<file path="src/rtl/alu_arbiter.sv">
// alu_arbiter: shares one ALU among NUM_REQ requesters with exactly one operation in flight.
// Optional macro ALU_ARB_FIXED_PRIO_EN selects lowest-index-wins priority instead of round-robin.
module alu_arbiter #(
  parameter int NUM_REQ     = 4,
  parameter int DATA_W      = 8,
  parameter int SEL_W       = 4,
  parameter int ALU_LATENCY = 1
) (
  input  logic                       clock,
  input  logic                       reset,
  input  logic [NUM_REQ-1:0]         req_valid,
  output logic [NUM_REQ-1:0]         req_ready,
  input  logic [NUM_REQ*DATA_W-1:0]  req_a,
  input  logic [NUM_REQ*DATA_W-1:0]  req_b,
  input  logic [NUM_REQ*SEL_W-1:0]   req_sel,
  output logic [DATA_W-1:0]          alu_a,
  output logic [DATA_W-1:0]          alu_b,
  output logic [SEL_W-1:0]           alu_sel,
  input  logic [DATA_W-1:0]          alu_out,
  output logic                       rsp_valid,
  input  logic                       rsp_ready,
  output logic [$clog2(NUM_REQ)-1:0] rsp_id,
  output logic [DATA_W-1:0]          rsp_data,
  output logic                       busy
);

  localparam int ID_W  = $clog2(NUM_REQ);
  localparam int CNT_W = (ALU_LATENCY > 0) ? $clog2(ALU_LATENCY + 1) : 1;
  localparam logic [CNT_W-1:0] CNT_LAST  = CNT_W'(ALU_LATENCY);
  localparam logic [ID_W-1:0]  LAST_INIT = ID_W'(NUM_REQ - 1);

  typedef enum logic [1:0] {
    S_IDLE = 2'd0,
    S_WAIT = 2'd1,
    S_RESP = 2'd2
  } state_e;

  state_e             state_q, state_d;
  logic [CNT_W-1:0]   cnt_q, cnt_d;
  logic [DATA_W-1:0]  alu_a_q, alu_a_d;
  logic [DATA_W-1:0]  alu_b_q, alu_b_d;
  logic [SEL_W-1:0]   alu_sel_q, alu_sel_d;
  logic               rsp_valid_q, rsp_valid_d;
  logic [ID_W-1:0]    rsp_id_q, rsp_id_d;
  logic [DATA_W-1:0]  rsp_data_q, rsp_data_d;
`ifndef ALU_ARB_FIXED_PRIO_EN
  logic [ID_W-1:0]    last_grant_q, last_grant_d;
`endif

  logic               any_valid_s;
  logic [ID_W-1:0]    win_idx_s;
  logic [NUM_REQ-1:0] grant_s;
  logic [DATA_W-1:0]  a_arr_s   [NUM_REQ];
  logic [DATA_W-1:0]  b_arr_s   [NUM_REQ];
  logic [SEL_W-1:0]   sel_arr_s [NUM_REQ];

`ifndef ALU_ARB_FIXED_PRIO_EN
  function automatic logic [ID_W-1:0] rr_idx(input logic [ID_W-1:0] base, input int off);
    int sum;
    sum = (int'(base) + 1 + off) % NUM_REQ;
    return ID_W'(sum);
  endfunction
`endif

  // Unpack the flat requester buses into per-requester arrays.
  always_comb begin
    for (int i = 0; i < NUM_REQ; i++) begin
      a_arr_s[i]   = req_a[i*DATA_W +: DATA_W];
      b_arr_s[i]   = req_b[i*DATA_W +: DATA_W];
      sel_arr_s[i] = req_sel[i*SEL_W +: SEL_W];
    end
  end

  // Winner search; scanning from the far end lets the closest candidate overwrite the rest.
  always_comb begin
    any_valid_s = 1'b0;
    win_idx_s   = '0;
    for (int i = NUM_REQ - 1; i >= 0; i--) begin
`ifdef ALU_ARB_FIXED_PRIO_EN
      if (req_valid[i]) begin
        any_valid_s = 1'b1;
        win_idx_s   = ID_W'(i);
      end else begin
        win_idx_s   = win_idx_s;
      end
`else
      if (req_valid[rr_idx(last_grant_q, i)]) begin
        any_valid_s = 1'b1;
        win_idx_s   = rr_idx(last_grant_q, i);
      end else begin
        win_idx_s   = win_idx_s;
      end
`endif
    end
  end

  // Grant is offered only while idle and out of reset.
  always_comb begin
    grant_s = '0;
    if ((state_q == S_IDLE) && reset && any_valid_s) begin
      grant_s[win_idx_s] = 1'b1;
    end else begin
      grant_s = '0;
    end
  end

  // Next-state and datapath-update logic for the single in-flight operation.
  always_comb begin
    state_d     = state_q;
    cnt_d       = cnt_q;
    alu_a_d     = alu_a_q;
    alu_b_d     = alu_b_q;
    alu_sel_d   = alu_sel_q;
    rsp_valid_d = rsp_valid_q;
    rsp_id_d    = rsp_id_q;
    rsp_data_d  = rsp_data_q;
`ifndef ALU_ARB_FIXED_PRIO_EN
    last_grant_d = last_grant_q;
`endif
    case (state_q)
      S_IDLE: begin
        if (any_valid_s) begin
          alu_a_d   = a_arr_s[win_idx_s];
          alu_b_d   = b_arr_s[win_idx_s];
          alu_sel_d = sel_arr_s[win_idx_s];
          rsp_id_d  = win_idx_s;
`ifndef ALU_ARB_FIXED_PRIO_EN
          last_grant_d = win_idx_s;
`endif
          cnt_d     = '0;
          state_d   = S_WAIT;
        end else begin
          state_d   = S_IDLE;
        end
      end
      S_WAIT: begin
        if (cnt_q == CNT_LAST) begin
          rsp_data_d  = alu_out;
          rsp_valid_d = 1'b1;
          state_d     = S_RESP;
        end else begin
          cnt_d       = cnt_q + CNT_W'(1);
        end
      end
      S_RESP: begin
        if (rsp_ready) begin
          rsp_valid_d = 1'b0;
          state_d     = S_IDLE;
        end else begin
          state_d     = S_RESP;
        end
      end
      default: begin
        rsp_valid_d = 1'b0;
        state_d     = S_IDLE;
      end
    endcase
  end

  // State and datapath registers; reset discards any in-flight operation.
  always_ff @(posedge clock or negedge reset) begin
    if (!reset) begin
      state_q      <= S_IDLE;
      cnt_q        <= '0;
      alu_a_q      <= '0;
      alu_b_q      <= '0;
      alu_sel_q    <= '0;
      rsp_valid_q  <= 1'b0;
      rsp_id_q     <= '0;
      rsp_data_q   <= '0;
`ifndef ALU_ARB_FIXED_PRIO_EN
      last_grant_q <= LAST_INIT;
`endif
    end else begin
      state_q      <= state_d;
      cnt_q        <= cnt_d;
      alu_a_q      <= alu_a_d;
      alu_b_q      <= alu_b_d;
      alu_sel_q    <= alu_sel_d;
      rsp_valid_q  <= rsp_valid_d;
      rsp_id_q     <= rsp_id_d;
      rsp_data_q   <= rsp_data_d;
`ifndef ALU_ARB_FIXED_PRIO_EN
      last_grant_q <= last_grant_d;
`endif
    end
  end

  assign req_ready = grant_s;
  assign alu_a     = alu_a_q;
  assign alu_b     = alu_b_q;
  assign alu_sel   = alu_sel_q;
  assign rsp_valid = rsp_valid_q;
  assign rsp_id    = rsp_id_q;
  assign rsp_data  = rsp_data_q;
  assign busy      = (state_q != S_IDLE);

endmodule

</file>
<file path="config.mk">
export PLATFORM = ihp-sg13g2
export DESIGN_NAME = alu_arbiter
export DESIGN_NICKNAME = d
export VERILOG_FILES = /design/src/rtl/alu_arbiter.sv
export SDC_FILE = /design/constraint.sdc
export NUM_CORES = 1
export LEC_CHECK = 0
export BUFFER_PORTS_ARGS = -buffer_cell sg13g2_buf_4
export CORE_ASPECT_RATIO = 0.8
export CORE_UTILIZATION = 51
export DETAILED_ROUTE_END_ITERATION = 10
export PLACE_DENSITY = 0.86
export SYNTH_ARGS = -nofsm -noshare
export SYNTH_HDL_FRONTEND = slang
export SYNTH_SLANG_ARGS = --single-unit
</file>
<file path="constraint.sdc">
create_clock -name clock -period 2.3 [get_ports clock]
set_input_delay 0.115 -clock clock [delete_from_list [all_inputs] [get_ports clock]]
set_output_delay 0.115 -clock clock [all_outputs]
set_load 0.01 [all_outputs]
</file>
==> results.md <==
* Vias in the first global route at approximately 2600
* Ys Warns at 1
* Final Instance Area at between 6000 and 7000 um^2
* Deepest clock path buffer count at 2
* Worst skew pair latency at 0.22 ns
* Worst-path clk slew at 0.04 ns
* CTS tree: built
* Worst setup margin at about 0.61 ns
* Final hold slack at ~0.084 ns
* Critical path type: flip-flop to flip-flop
* # Taps at 0
* Core Footprint at 7512 um^2
* Fmax achieved at around 590 MHz
* Die X at between 100 and 150 um
* CP max FO at 8
* WL final at roughly 12 mm
* Layout cell share with drive strength beyond 1 at 0.3373
* DRC Markers at 0
* Power, Total at 3.106 mW
* Worst Path Buf+Inv at 2
* Post-Route Skew at around 0.006 ns
* Crit-path most repeated cell: buf_1
* Initial drt markers at 170
* Placed Cells incl. Taps at 411
* Mapped Nets at approximately 370
* Mean cell area of the mapped netlist at roughly 15 um^2
* Post-layout util at 0.8135
* Measured slew at the worst slew-check pin at 0.5175 ns
* Critical-path cell list: buf_1 > nand2_1 > a21o_1 > a221oi_1 > buf_1 > o21ai_1 > a22oi_1
* Die ar. at between 15000 and 20000 um^2
* Setup violators final at 0
* Sequential power share at 0.457
* Syn-to-layout area delta at 50.90%
* First-pass GRT wire length at approximately 18 mm
* Synth top area cells: dfrbpq_1 (44%), a221oi_1 (7.5%), o21ai_1 (7.2%), and3_1 (6.3%), a21oi_1 (6.0%)
* Num rows at 20
* Crit. End Element: flip-flop
* Peak supply drop at between 0.004 and 0.005 V
* Ys flop type: dfrbpq_1
* Switching Share at 0.3087
* Min cycle time layout at 1.691 ns
* Sequential-to-total area share from yosys stat at 0.4356
* WL/cell at around 28 um
* Clock Tree Root: buf_4
* CTS Sinks at 36
* Largest net degree at the start of global routing at 9
* Setup tns final at 0 ns
* Comb power frac at 0.446
* Final std cells w/o fill at roughly 420
* Total number of vias at 2532
* GRT Overall Usage at 0.1050
* Pre-CTS WS at 0.6017 ns
* Int Pwr at between 2 and 2.5 mW
* Setup Buffers After CTS at 0
* I/O pins at approximately 130
* DP HPWL at about 9.8 mm
* Yosys reg bits at 36
* Initial antenna violation count at 0
* Status: finished, final reports clean
* H-Tree Depth at 3
* ANT nets after route at 0
* # fillers at 319
* CP arrival at around 1.8 ns
* Initial Util at 0.5391
* Cell taking the most area after synthesis: dfrbpq_1
* Crit-path max cell delay at ~0.43 ns
* DIE HEIGHT at 114.7 um
* Pwr per Cell Area at 508.2 nW/um^2
* Nets at about 520
* Cts bufs inserted at 9
* Routability cong. at between 0.5 and 0.6
* Gr ovfl total at 0
* PortBufs at 130
* Netlist Area Pre-Place at 4050 um^2
* Period Utilization, post-route at 0.7353
* Top-count cell post-synth: inv_1
* Total of max-cap violations at 0
* Hold Crit Class: primary input to flip-flop
* Post-synth top cells: inv_1 (44), dfrbpq_1 (36), o21ai_1 (32)
* Hold buffers post-CTS at 0
* Max-slew headroom at the worst pin at 0.7936
* Placed inst area at around 6000 um^2
* RSZ-0062 raised after global routing: false
* Endpoints failing hold at 0
* Mapped Cells at about 270
* Slowest CP cell: a221oi_1
* Fin. max-slew vios at 0
* Cts repair resizes at 0
* Yosys cell types at 24
* Net Switching at 958.9 uW
* Share of the synthesized area in the top cell type at 0.4356
* # diodes at 0
* Setup crit start kind: flip-flop
* First-pass DRT Iterations at 4
* Clock power frac at 0.097
* Max-fanout violation count at 0
* CP top delay family: compound AO/OA/AOI/OAI gates
* Leak pwr at 142.2 nW
* Critical path required time at 2.39 ns
* Vias/cell at roughly 6
worst paths after layout:
| path | from | end | slack (ns) | depth (start not counted) |
|---|---|---|---|---|
| worst max-delay path | last_grant_q[1] | alu_a[1] | 0.61 | 7 |
| worst min-delay path | alu_out[4] | rsp_data[4] | 0.08 | 2 |
| worst max register to register | last_grant_q[1] | alu_a[1] | 0.61 | 7 |
| worst min register to register | rsp_id[1] | rsp_id[1] | 0.29 | 2 |
| max in group asynchronous | reset | state_q[1] | 1.50 | 4 |
| min in group asynchronous | reset | rsp_data[0] | 0.11 | 1 |
flip-flops by register name, summed over array words and instances, names as in the netlist:
register,flops
rsp_data,8
alu_a,8
alu_sel,4
alu_b,8
last_grant_q,2
rsp_id,2
cnt_q,1
state_q,2
rsp_valid,1
area by class of cell:
type | instances | area (um^2) | area share
repair buffers | 161 | 2116 | 0.3462
clock buffers | 9 | 130.6 | 0.02138
multi-input cells | 170 | 1840 | 0.3011
clock inverters | 4 | 21.77 | 0.003563
inverters | 44 | 239.5 | 0.03919
flip-flops and latches | 36 | 1764 | 0.2886
routing by layer:
layer   GRT usage  wire length, um  vias to the layer above
Metal1          -                -                     1292
Metal2     0.2746             6216                     1167
Metal3     0.1604             5059                       73
Metal4          0              402                        0
Metal5          0                0                        -
cells in the final DEF (no fill, tap or decap), drive strengths merged, types with 3 or more instances in the layout:
cell    count
inv        48
and2        3
nand2      11
and3       20
dfrbpq     36
nor2        9
a221oi     21
a22oi      22
a21oi      27
o21ai      32
buf       170
mux2       10
nor2b       6
power by group through the flow:
| stage | Combinational, mW | Clock (mW) | Sequential (mW) |
|---|---|---|---|
| 2_1_floorplan | 0.718 | 0 | 1.44 |
| 3_3_place_gp | 1.35 | 0 | 1.42 |
| 3_5_place_dp | 1.39 | 0 | 1.43 |
| 4_1_cts | 1.40 | 0.303 | 1.42 |
| 5_1_grt | 1.53 | 0.327 | 1.45 |
| 6_report | 1.39 | 0.301 | 1.42 |
cells by family (layout without fill, tap and decap cells):
group	Yosys count	count (layout)	share of synthesized area
AOI/OAI and AO/OA	104	104	0.2727
buffers and inverters	67	218	0.1102
DFF	36	36	0.4356
muxes	10	10	0.04526
and+or+nand+nor	56	56	0.1362
(Power assumes the default switching activity.)
